File: src/rtl/camera_stream_pkg.sv
// Shared types and constants for the synthetic camera stream generator.
package camera_stream_pkg;

   typedef enum logic [2:0] {
      S_idle,
      S_vgap,
      S_vpre,
      S_line,
      S_hblank,
      S_vpost
   } state_t;

   localparam logic [1:0] PAT_X     = 2'b00;
   localparam logic [1:0] PAT_Y     = 2'b01;
   localparam logic [1:0] PAT_XOR   = 2'b10;
   localparam logic [1:0] PAT_FRAME = 2'b11;

   function automatic int unsigned max2(input int unsigned a, input int unsigned b);
      return (a > b) ? a : b;
   endfunction

endpackage

File: src/rtl/camera_pattern_gen.sv
// Test-pattern pixel source: holds the per-frame pattern select and decodes
// the pixel value from the registered line/column/frame counters.
module camera_pattern_gen
   import camera_stream_pkg::*;
#(
   parameter int PIX_W = 8,
   parameter int XW    = 1,
   parameter int YW    = 1
) (
   input  logic             clk,
   input  logic             reset,
   input  logic             latch_i,
   input  logic [1:0]       pattern_i,
   input  logic [XW-1:0]    x_i,
   input  logic [YW-1:0]    y_i,
   input  logic [15:0]      frame_count_i,
   input  logic             active_i,
   output logic [PIX_W-1:0] pixel_o
);

   localparam int MW = (XW > YW) ? XW : YW;

   logic [1:0] pat_q;

   always_ff @(posedge clk) begin
      if (reset) begin
         pat_q <= PAT_X;
      end else if (latch_i) begin
         pat_q <= pattern_i;
      end
   end

   always_comb begin
      pixel_o = '0;
      if (active_i) begin
         case (pat_q)
            PAT_X:     pixel_o = PIX_W'(x_i);
            PAT_Y:     pixel_o = PIX_W'(y_i);
            PAT_XOR:   pixel_o = PIX_W'(MW'(x_i) ^ MW'(y_i));
            PAT_FRAME: pixel_o = PIX_W'(frame_count_i);
            default:   pixel_o = '0;
         endcase
      end
   end

endmodule

File: src/rtl/camera_stream_generator.sv
// Synthetic camera source: continuous VS/HS/pixel frames while enabled,
// outputs decoded purely from registered state and counters.
module camera_stream_generator
   import camera_stream_pkg::*;
#(
   parameter int PIX_W    = 8,
   parameter int H_ACTIVE = 640,
   parameter int H_BLANK  = 16,
   parameter int V_ACTIVE = 480,
   parameter int V_PRE    = 8,
   parameter int V_POST   = 8,
   parameter int V_GAP    = 32
) (
   input  logic             clk,
   input  logic             reset,
   input  logic             enable,
   input  logic [1:0]       pattern,
   output logic             VS,
   output logic             HS,
   output logic [PIX_W-1:0] pixel,
   output logic             frame_done,
   output logic [15:0]      frame_count
);

   localparam int XW = (H_ACTIVE > 1) ? $clog2(H_ACTIVE) : 1;
   localparam int YW = (V_ACTIVE > 1) ? $clog2(V_ACTIVE) : 1;
   localparam int unsigned DMAX = max2(max2(max2(V_GAP, V_PRE), max2(V_POST, H_BLANK)), H_ACTIVE);
   localparam int CW = $clog2(DMAX + 1);

   state_t        state_q;
   logic [CW-1:0] cnt_q;
   logic [XW-1:0] x_q;
   logic [YW-1:0] y_q;
   logic          frame_done_q;
   logic [15:0]   frame_count_q;
   logic          latch;

   assign latch = (state_q == S_vgap) && (cnt_q == '0) && enable;

   // Down-counter per phase; leaving idle loads V_GAP (not V_GAP-1) so the
   // first VS rise lands V_GAP+1 edges after enable is seen.
   always_ff @(posedge clk) begin
      if (reset) begin
         state_q       <= S_idle;
         cnt_q         <= '0;
         x_q           <= '0;
         y_q           <= '0;
         frame_done_q  <= 1'b0;
         frame_count_q <= '0;
      end else begin
         frame_done_q <= 1'b0;
         case (state_q)
            S_idle: begin
               if (enable) begin
                  state_q <= S_vgap;
                  cnt_q   <= CW'(V_GAP);
               end
            end
            S_vgap: begin
               if (cnt_q == '0) begin
                  if (enable) begin
                     state_q <= S_vpre;
                     cnt_q   <= CW'(V_PRE - 1);
                  end else begin
                     state_q <= S_idle;
                  end
               end else begin
                  cnt_q <= cnt_q - CW'(1);
               end
            end
            S_vpre: begin
               if (cnt_q == '0) begin
                  state_q <= S_line;
                  x_q     <= '0;
                  y_q     <= '0;
               end else begin
                  cnt_q <= cnt_q - CW'(1);
               end
            end
            S_line: begin
               if (x_q == XW'(H_ACTIVE - 1)) begin
                  x_q <= '0;
                  if (y_q == YW'(V_ACTIVE - 1)) begin
                     state_q <= S_vpost;
                     cnt_q   <= CW'(V_POST - 1);
                  end else begin
                     state_q <= S_hblank;
                     cnt_q   <= CW'(H_BLANK - 1);
                  end
               end else begin
                  x_q <= x_q + XW'(1);
               end
            end
            S_hblank: begin
               if (cnt_q == '0) begin
                  state_q <= S_line;
                  y_q     <= y_q + YW'(1);
               end else begin
                  cnt_q <= cnt_q - CW'(1);
               end
            end
            S_vpost: begin
               if (cnt_q == '0) begin
                  state_q       <= S_vgap;
                  cnt_q         <= CW'(V_GAP - 1);
                  frame_done_q  <= 1'b1;
                  frame_count_q <= frame_count_q + 16'd1;
               end else begin
                  cnt_q <= cnt_q - CW'(1);
               end
            end
            default: state_q <= S_idle;
         endcase
      end
   end

   assign VS          = (state_q == S_vpre) || (state_q == S_line) ||
                        (state_q == S_hblank) || (state_q == S_vpost);
   assign HS          = (state_q == S_line);
   assign frame_done  = frame_done_q;
   assign frame_count = frame_count_q;

   camera_pattern_gen #(
      .PIX_W (PIX_W),
      .XW    (XW),
      .YW    (YW)
   ) u_pattern (
      .clk           (clk),
      .reset         (reset),
      .latch_i       (latch),
      .pattern_i     (pattern),
      .x_i           (x_q),
      .y_i           (y_q),
      .frame_count_i (frame_count_q),
      .active_i      (HS),
      .pixel_o       (pixel)
   );

endmodule

File: config.mk
export PLATFORM = asap7
export DESIGN_NAME = camera_stream_generator
export DESIGN_NICKNAME = d
export VERILOG_FILES = /design/src/rtl/camera_stream_pkg.sv /design/src/rtl/camera_pattern_gen.sv /design/src/rtl/camera_stream_generator.sv
export SDC_FILE = /design/constraint.sdc
export NUM_CORES = 1
export LEC_CHECK = 0
export BUFFER_PORTS_ARGS = -buffer_cell BUFx2_ASAP7_75t_R
export CAP_MARGIN = 0
export CELL_PAD_IN_SITES_DETAIL_PLACEMENT = 1
export CELL_PAD_IN_SITES_GLOBAL_PLACEMENT = 2
export CORE_UTILIZATION = 39
export CORNER = TC
export CTS_CLUSTER_SIZE = 40
export DETAILED_ROUTE_END_ITERATION = 7
export PLACE_DENSITY = 0.89
export REMOVE_ABC_BUFFERS = 1
export SLEW_MARGIN = 20
export SYNTH_ARGS = -nofsm -noshare
export SYNTH_HDL_FRONTEND = slang
export SYNTH_SLANG_ARGS = --single-unit
File: constraint.sdc
# times in ps, capacitances in fF
create_clock -name clk -period 430 [get_ports clk]
set_input_delay 43 -clock clk [delete_from_list [all_inputs] [get_ports clk]]
set_output_delay 43 -clock clk [all_outputs]
set_load 0.5 [all_outputs]
Word level (Yosys, flattened, before mapping)
Cells that the tools add are included.

Bits of input ports: 5. Bits in read-only memories: 0. Memories: 0. Memory bits (writable): 0. Bits in registers: 51. Latch bits: 0.

Mux-type cells: 25. $lt $le $gt $ge: 0. Shift operators: 0. $mul: 0. Reduce and logical (&&, ||, !) cells: 18. Bitwise logic cells: 2. $add $sub $neg: 4. Equal/unequal tests: 19. Divide/modulo/power cells: 0.

Operator list (number): two-way mux 10 bit (8); one-hot mux 10 bit (5 select lines) (1); one-hot mux 8 bit (4 select lines) (1); one-hot mux 10 bit (2 select lines) (1); two-way mux 9 bit (2); one-hot mux 9 bit (2 select lines) (1); adder 16 x 1 -> 16 bit, second input constant (1); two-way mux 3 bit (5); one-hot mux 3 bit (5 select lines) (1); adder 10 x 1 -> 10 bit, second input constant (1); == test 10 bit, second input constant (1); zero test 10 bit (1); inequality test 2 bit, second input constant (5); AND reduction 5 bit (2); subtractor 10 x 1 -> 10 bit, second input constant (1); adder 9 x 1 -> 9 bit, second input constant (1); == test 9 bit, second input constant (1); two-way mux 8 bit (1); XOR 8 bit (1); == test 3 x 2 -> 1 bit, second input constant (2); == test 3 bit, second input constant (2); inequality test 2 x 1 -> 1 bit, second input constant (3); nonzero test 5 bit (1); == test 2 bit, second input constant (2); 15 further kinds (22).

Logic depth before layout (Yosys ltp)
Gate-level depths: netlist (run 1).

Depth in word-level cells: 4. Depth in mapped cells: 9. Mapped depth without buffers: 7.

Cells and area by module
From an unflattened synthesis (run 1), not the netlist that was laid out.

Cell total of the unflattened synthesis: 406. Area, all modules: 51.147 µm².

By module, submodules not included: camera_stream_generator (cells each 345, area an instance 44.177 µm², instances 1, sequential area each 14.288 µm²); camera_pattern_gen (cells each 61, area an instance 6.969 µm², instances 1, sequential area each 0.583 µm²).

Least setup slack after synthesis (run 1)
Ideal clock, no wire load.

Kind: reg-to-reg. From: register cnt_q[0]. To: register frame_count_q[10], in the netlist frame_count[10]. Cell stages (with the launch flop): 8. Setup slack: 77.4 ps. Buffers on the path: 1. Setup time: 17.2 ps. Period minus slack after synthesis: 352.6 ps. Arrival: 335.4 ps. Cells stage by stage: DFFHQNx1 > AND5x1 > NAND3x1 > OR4x1 > BUFx2 > OR5x1 > XNOR2x2 > AND2x2.

Longest elaborated chain between the ends: 2.

RTL lines: start: declaration (line camera_stream_generator.sv:31) `logic [CW-1:0] cnt_q;`; start signal: assignment (line camera_stream_generator.sv:56) `cnt_q <= CW'(V_GAP);`; start signal: assignment (line camera_stream_generator.sv:63) `cnt_q <= CW'(V_PRE - 1);`; start signal: assignment (line camera_stream_generator.sv:68) `cnt_q <= cnt_q - CW'(1);`; zero test 10 bit (line camera_stream_generator.sv:103) `if (cnt_q == '0) begin`; AND reduction 2 bit (no source line); end signal: assignment (line camera_stream_generator.sv:107) `frame_count_q <= frame_count_q + 16'd1;`; end: declaration (line camera_stream_generator.sv:35) `logic [15:0] frame_count_q;`.

Every way passes these cells. A chain may end at the register's enable or synchronous reset.

Worst setup path after layout (run 1)
From: register x_q[3]. To: register cnt_q[5].

Longest elaborated chain between the ends: 3.

RTL lines: start: declaration (line camera_stream_generator.sv:32) `logic [XW-1:0] x_q;`; start signal: assignment (line camera_stream_generator.sv:91) `x_q <= x_q + XW'(1);`; == test 10 bit (line camera_stream_generator.sv:81) `if (x_q == XW'(H_ACTIVE - 1)) begin`; inequality test 2 x 1 -> 1 bit (no source line); AND reduction 5 bit (no source line); end signal: assignment (line camera_stream_generator.sv:77) `cnt_q <= cnt_q - CW'(1);`; end signal: assignment (line camera_stream_generator.sv:85) `cnt_q <= CW'(V_POST - 1);`; end signal: assignment (line camera_stream_generator.sv:88) `cnt_q <= CW'(H_BLANK - 1);`.

Every way passes these cells.

==> impl_metrics.env, run 1 <==
export IMPL_result_of_the_run="finished clean"
export IMPL_critPathMaxFanout=12
export IMPL_clock_skew_final_ps=4.14
export IMPL_synth_ff_latch_count=51
export IMPL_power_density_mw_per_mm2=10500
export IMPL_slew_viol_final=0
export IMPL_postSynth_asyncResetShare_pct=0
export IMPL_maxClockFrequency_mhz=2520
export IMPL_dp_hpwl_um=695
export IMPL_crit_buf_inv=0
export IMPL_numPlacedInstances=466
export IMPL_boundaryPins=32
export IMPL_maximum_number_of_pins_on_one_net_before_global_route_repair=22
export IMPL_die_w_um=12.8
export IMPL_setup_worst_path_start_class="flop"
export IMPL_drt_pre_antenna_iters=3
export IMPL_holdPathStages=2
export IMPL_max_stage_delay_ps=72
export IMPL_worst_pin_slew_ps=155
export IMPL_cts_setup_buffers=0
export IMPL_final_cell_area_um2=50.0
export IMPL_cts_buffers_inserted=5
export IMPL_reg2regPathDepth=6
export IMPL_synth_top_cells_by_area="DFFHQNx1, XNOR2x2, AND2x2"
export IMPL_netlist_area_pre_place_um2=45.6
export IMPL_top_routing_layer_in_use="M5"
export IMPL_synthXorXnorAreaFrac_pct=9.15
export IMPL_globalRouteTotalUtil_pct=7.14
export IMPL_regToRegStartpoint="x_q[3]"
export IMPL_totalWireLength_um=920
export IMPL_antenna_violating_nets_left=0
export IMPL_route_detailed_wl_per_inst_um=1.94
export IMPL_switching_share_pct=38.5
export IMPL_synthToLayoutAreaGrowth_pct=9.73
export IMPL_count_of_standard_cell_rows=39
export IMPL_synth_top_flop_cell="DFFHQNx1"
export IMPL_power_frac_clock_pct=15.1
export IMPL_instances_no_fill=474
export IMPL_internal_power_w=0.000324
export IMPL_avgSynthCellArea_um2=0.123
export IMPL_worstSkewPairLatency_ps=59
export IMPL_synth_cell_type_count=30
export IMPL_drive_gt1_share_pct=32.1
export IMPL_cts_reportedPaths_clkPinSlew_ps=29
export IMPL_m2_length_um=410
export IMPL_hold_path_class="in2reg"
export IMPL_worstPathArrival_ps=452
export IMPL_m4RoutedLength_um=46
export IMPL_timing_slew_headroom_pct=51.6
export IMPL_yosysMostFrequentCell="DFFHQNx1"
export IMPL_postCtsResizedCells=0
export IMPL_rrSetupSlack_ps=33
export IMPL_max_cap_violations=0
export IMPL_antenna_cells_inserted=0
export IMPL_setup_worst_path_start="x_q[3]"
export IMPL_yosysWarnings=1
export IMPL_dieArea_um2=164
export IMPL_total_grt_overflow=0
export IMPL_place_area_um2=49.1
export IMPL_vias=3305
export IMPL_final_period_minus_worst_setup_slack_ps=397
export IMPL_wire_length_of_the_first_global_routing_pass_um=1560
export IMPL_rsz0062_at_grt="false"
export IMPL_hold_buffers=0
export IMPL_hold_viol_final=0
export IMPL_routabilityCongestion=0.530
export IMPL_cts_sinks=51
export IMPL_core_um2=113
export IMPL_dominant_cell_type_by_area_after_synthesis="DFFHQNx1"
export IMPL_remaining_drc_errors=0
export IMPL_grt_pass1_vias=3264
export IMPL_max_clock_path_buffers=2
export IMPL_critical_path_class="reg2reg"
export IMPL_crit_cells=6
export IMPL_io_buffer_count=31
export IMPL_seq_area_frac_synth_pct=32.6
export IMPL_p_leak_nw=46.5
export IMPL_crit_end="cnt_q[5]"
export IMPL_critical_path_reg2reg_endpoint="cnt_q[5]"
export IMPL_crit_slowest_cell="DFFHQNx1"
export IMPL_sequentialPowerShare_pct=35.9
export IMPL_avgViaCountPerCell=6.97
export IMPL_synth_simple_gate_area_share_pct=29.5
export IMPL_synth_common_cells="DFFHQNx1, INVx1, AND2x2, AND3x1, NAND2x1"
export IMPL_cp_top_family="simple AND/OR/NAND/NOR gates"
export IMPL_synth_compound_gate_area_share_pct=20.8
export IMPL_setup_total_negative_slack_ps=0
export IMPL_synth_top_area_share_pct=32.6
export IMPL_final_nets=400
export IMPL_peak_supply_drop_v=0.00349
export IMPL_m3RoutedLength_um=444
export IMPL_period_share_pct=92.3
export IMPL_initial_standard_cell_utilization_of_the_core_pct=40.3
export IMPL_post_synth_fa_ha_maj_area_fraction_pct=0
export IMPL_drtIter0Drc=128
export IMPL_finalSetupViolCount=0
export IMPL_h_tree_levels=2
export IMPL_net_switching_power_w=0.000203
export IMPL_die_h_um=12.8
export IMPL_worstPathCellList="OR5x1 -> OR3x1 -> OR3x1 -> AO221x1 -> AO221x1 -> OA211x2"
export IMPL_cts_root_buf="BUFx4"
export IMPL_synth_comb_area_leader="simple AND/OR/NAND/NOR gates"
export IMPL_worst_ep_required_time_ps=485
export IMPL_setup_worst_path_end_class="flop"
export IMPL_fillCellCount=773
export IMPL_cts_tree="done"
export IMPL_share_comb_of_total_power_pct=49.0
export IMPL_worst_hold_slack_ps=12.6
export IMPL_cells_after_synthesis=369
-- worst min path at each step --
| stage | startpoint | end | slack, ps |
|---|---|---|---|
| floorplan | reset | x_q[1] | 38 |
| global placement | cnt_q[9] | cnt_q[9] | 60 |
| detailed placement | cnt_q[9] | cnt_q[9] | 61 |
| CTS | pattern[1] | u_pattern.pat_q[1] | 12 |
| global route | pattern[0] | u_pattern.pat_q[0] | 8 |
| finish | pattern[1] | u_pattern.pat_q[1] | 13 |
-- flip-flops by register name, summed over array words and instances, names as in the netlist --
signal / cells
y_q: 9
frame_count: 16
u_pattern.pat_q: 2
frame_done: 1
x_q: 10
state_q: 3
cnt_q: 10
-- metal layers --
layer | vias to the layer above | track usage [%]
M1 | 1339 | -
M2 | 1833 | 17.0
M3 | 112 | 14.2
M4 | 21 | 1.85
M5 | 0 | 1.61
M6 | 0 | 0
M7 | - | 0
-- cells by family (layout without fill, tap and decap cells) --
group,after synthesis,count (layout)
flip-flops,51,51
AND/OR/NAND/NOR,145,145
AO/OA/AOI/OAI,84,84
XOR/XNOR,26,26
buffers and inverters,63,90
-- power by group through the flow --
stage	sequential (W)	clock, W	combinational [W]
floorplan	0.000199	0	0.000212
global placement	0.000195	0	0.000255
detailed placement	0.000196	0	0.000258
CTS	0.000189	0.0000807	0.000259
global route	0.000191	0.0000857	0.000271
finish	0.000189	0.0000795	0.000258
-- cell usage in the layout, fill, tap and decap left out --
master	n
BUFx2	33
OAI21x1	11
AO221x1	3
BUFx3	9
AND4x1	3
AO32x1	12
BUFx4	5
NAND3x1	2
OA21x2	13
AOI21x1	9
NOR2x1	16
OA211x2	10
AND2x2	26
AND3x1	25
XNOR2x2	21
INVx2	1
INVx1	41
OAI22x1	2
NOR3x1	1
XOR2x2	5
AOI211x1	3
NAND2x1	24
DFFHQNx1	51
OR5x1	7
OR4x1	15
OR3x1	21
AOI221x1	1
AOI22x1	1
AND5x1	2
AO21x1	19
OR2x2	3
BUFx10	1
-- layout make-up --
cell class	count	area [um^2]	area share [%]
timing repair buffer	40	3.05	6.10
multi-input combinational	255	27.1	54.2
clock buffer	8	0.860	1.72
sequential	51	14.9	29.7
tap	78	2.27	4.55
inverter	42	1.85	3.70
-- stage by stage --
stage	setup WS, ps	power (W)	util (%)
finish	33.2	0.000527	44.2
global route	22.1	0.000547	44.2
CTS	33.2	0.000529	44.2
detailed placement	39.1	0.000454	43.4
global placement	43.3	0.000450	43.4
floorplan	15.2	0.000412	-
(Power assumes the default switching activity.)
==> run 2, diff against run 1 <==
- GPL_TIMING_DRIVEN: not set -> 0
- RECOVER_POWER: not set -> 100
==> impl_metrics.env, run 2 (synthesized netlist as in run 1, its figures left out) <==
export IMPL_vias=3290
export IMPL_remaining_drc_errors=0
export IMPL_instances_no_fill=465
export IMPL_dp_hpwl_um=652
export IMPL_wire_length_of_the_first_global_routing_pass_um=1530
export IMPL_grt_pass1_vias=3263
export IMPL_p_leak_nw=45.8
export IMPL_hold_viol_final=0
export IMPL_route_detailed_wl_per_inst_um=1.96
export IMPL_timing_slew_headroom_pct=28.5
export IMPL_flip_flop_count_of_the_largest_register_after_layout=16
export IMPL_reg2regPathDepth=7
export IMPL_io_buffer_count=31
export IMPL_crit_buf_inv=2
export IMPL_setup_worst_path_end_class="flop"
export IMPL_dieArea_um2=164
export IMPL_max_clock_path_buffers=2
export IMPL_holdPathStages=2
export IMPL_final_cell_area_um2=49.6
export IMPL_multi_input_comb_area_um2=27.1
export IMPL_period_share_pct=97.2
export IMPL_result_of_the_run="finished clean"
export IMPL_initial_standard_cell_utilization_of_the_core_pct=40.3
export IMPL_layout_commonest_cell="DFFHQNx1"
export IMPL_drtIter0Drc=92
export IMPL_critPathMaxFanout=19
export IMPL_die_h_um=12.8
export IMPL_numPlacedInstances=457
export IMPL_max_cap_violations=0
export IMPL_max_stage_delay_ps=90
export IMPL_critical_path_class="reg2reg"
export IMPL_worstPathArrival_ps=463
export IMPL_setup_worst_path_start_class="flop"
export IMPL_maxClockFrequency_mhz=2390
export IMPL_regToRegStartpoint="state_q[2]"
export IMPL_m4RoutedLength_um=58
export IMPL_pre_cts_ws_ps=-57.9
export IMPL_rsz0062_at_grt="false"
export IMPL_antenna_violating_nets_left=0
export IMPL_cp_top_family="compound AO/OA/AOI/OAI gates"
export IMPL_cts_reportedPaths_clkPinSlew_ps=29
export IMPL_antenna_cells_inserted=0
export IMPL_m2_length_um=390
export IMPL_worstHoldStart="pattern[1]"
export IMPL_drive_gt1_share_pct=31.3
export IMPL_die_w_um=12.8
export IMPL_slew_viol_final=0
export IMPL_worst_pin_slew_ps=229
export IMPL_rrSetupSlack_ps=12
export IMPL_place_area_um2=48.3
export IMPL_hold_path_class="in2reg"
export IMPL_timing_hold_worst_endpoint="u_pattern.pat_q[1]"
export IMPL_crit_slowest_cell="DFFHQNx2"
export IMPL_totalWireLength_um=912
export IMPL_drt_pre_antenna_iters=4
export IMPL_register_area_um2=14.9
export IMPL_cts_buffers_inserted=5
export IMPL_finalSetupViolCount=0
export IMPL_cts_sinks=51
export IMPL_fin_ws_ps=12.2
export IMPL_worstPathCellList="INVx1 -> OR3x2 -> INVx3 -> OR2x2 -> AOI221x1 -> OA211x2 -> AOI211x1"
export IMPL_power_density_mw_per_mm2=10900
export IMPL_routabilityCongestion=0.541
export IMPL_boundaryPins=32
export IMPL_fillCellCount=730
export IMPL_final_period_minus_worst_setup_slack_ps=418
export IMPL_cts_tree="done"
export IMPL_cts_setup_buffers=0
export IMPL_synthToLayoutAreaGrowth_pct=8.80
export IMPL_worstSkewPairLatency_ps=60
export IMPL_maximum_number_of_pins_on_one_net_before_global_route_repair=35
export IMPL_worst_ep_required_time_ps=475
export IMPL_peak_supply_drop_v=0.00410
export IMPL_avgViaCountPerCell=7.08
export IMPL_clock_skew_final_ps=4.26
export IMPL_count_of_standard_cell_rows=39
export IMPL_critical_path_reg2reg_endpoint="cnt_q[0]"
export IMPL_final_nets=391
export IMPL_cts_root_buf="BUFx4"
export IMPL_mostFrequentLayoutCells="DFFHQNx1, INVx1, BUFx2"
export IMPL_worst_hold_slack_ps=12.0
export IMPL_h_tree_levels=2
export IMPL_core_um2=113
export IMPL_total_grt_overflow=0
export IMPL_m3RoutedLength_um=449
export IMPL_globalRouteTotalUtil_pct=6.97
-- run 2: how the worst max path moves through the flow --
stage | from | to | slack (ps) | depth (start not counted)
floorplan | state_q[2] | cnt_q[5] | 15 | 7
global placement | state_q[2] | cnt_q[5] | -50 | 7
detailed placement | state_q[2] | cnt_q[5] | -58 | 7
CTS | state_q[2] | cnt_q[5] | 3 | 7
global route | state_q[2] | cnt_q[0] | 0.3 | 7
finish | state_q[2] | cnt_q[0] | 12 | 7
-- run 2: worst register-to-register path: stages (launching register included) --
cell	delay, ps
DFFHQNx2	90
INVx1	47
OR3x2	65
INVx3	43
OR2x2	41
AOI221x1	39
OA211x2	64
AOI211x1	15
-- run 2: per-stage QoR --
stage | utilization (%) | total power, W | TNS (ps)
2_1_floorplan | - | 0.000412 | 0
3_3_place_gp | 42.7 | 0.000441 | -368
3_5_place_dp | 42.7 | 0.000445 | -457
4_1_cts | 43.8 | 0.000541 | 0
5_1_grt | 43.8 | 0.000558 | 0
6_report | 43.8 | 0.000539 | 0
-- run 2: power breakdown --
part	switching, W	total, W	internal, W
clock network	0.0000497	0.0000998	0.0000501
registers	0.0000309	0.000198	0.000167
logic	0.000127	0.000242	0.000115
-- run 2: repair_timing --
| action | 4_1_cts | 5_1_grt |
|---|---|---|
| resized for setup | 3 | 1 |
| endpoints found under the setup margin | 22 | 6 |
| hold buffers | 0 | 0 |
-- run 2: layout make-up --
cell class | instances | area share [%]
inverters | 42 | 3.76
clock inverters | 1 | 0.206
repair buffers | 31 | 4.56
multi-input cells | 255 | 54.7
flip-flops and latches | 51 | 30.0
clock buffers | 7 | 2.15
well taps | 78 | 4.59
-- run 2: per-layer routing --
layer,global-route usage [%],part of all wire (%),up-vias
M1,-,-,1321
M2,16.0,43,1816
M3,14.6,49,130
M4,1.87,6.4,23
M5,1.10,1.5,0
M6,0,0,0
M7,0,0,-
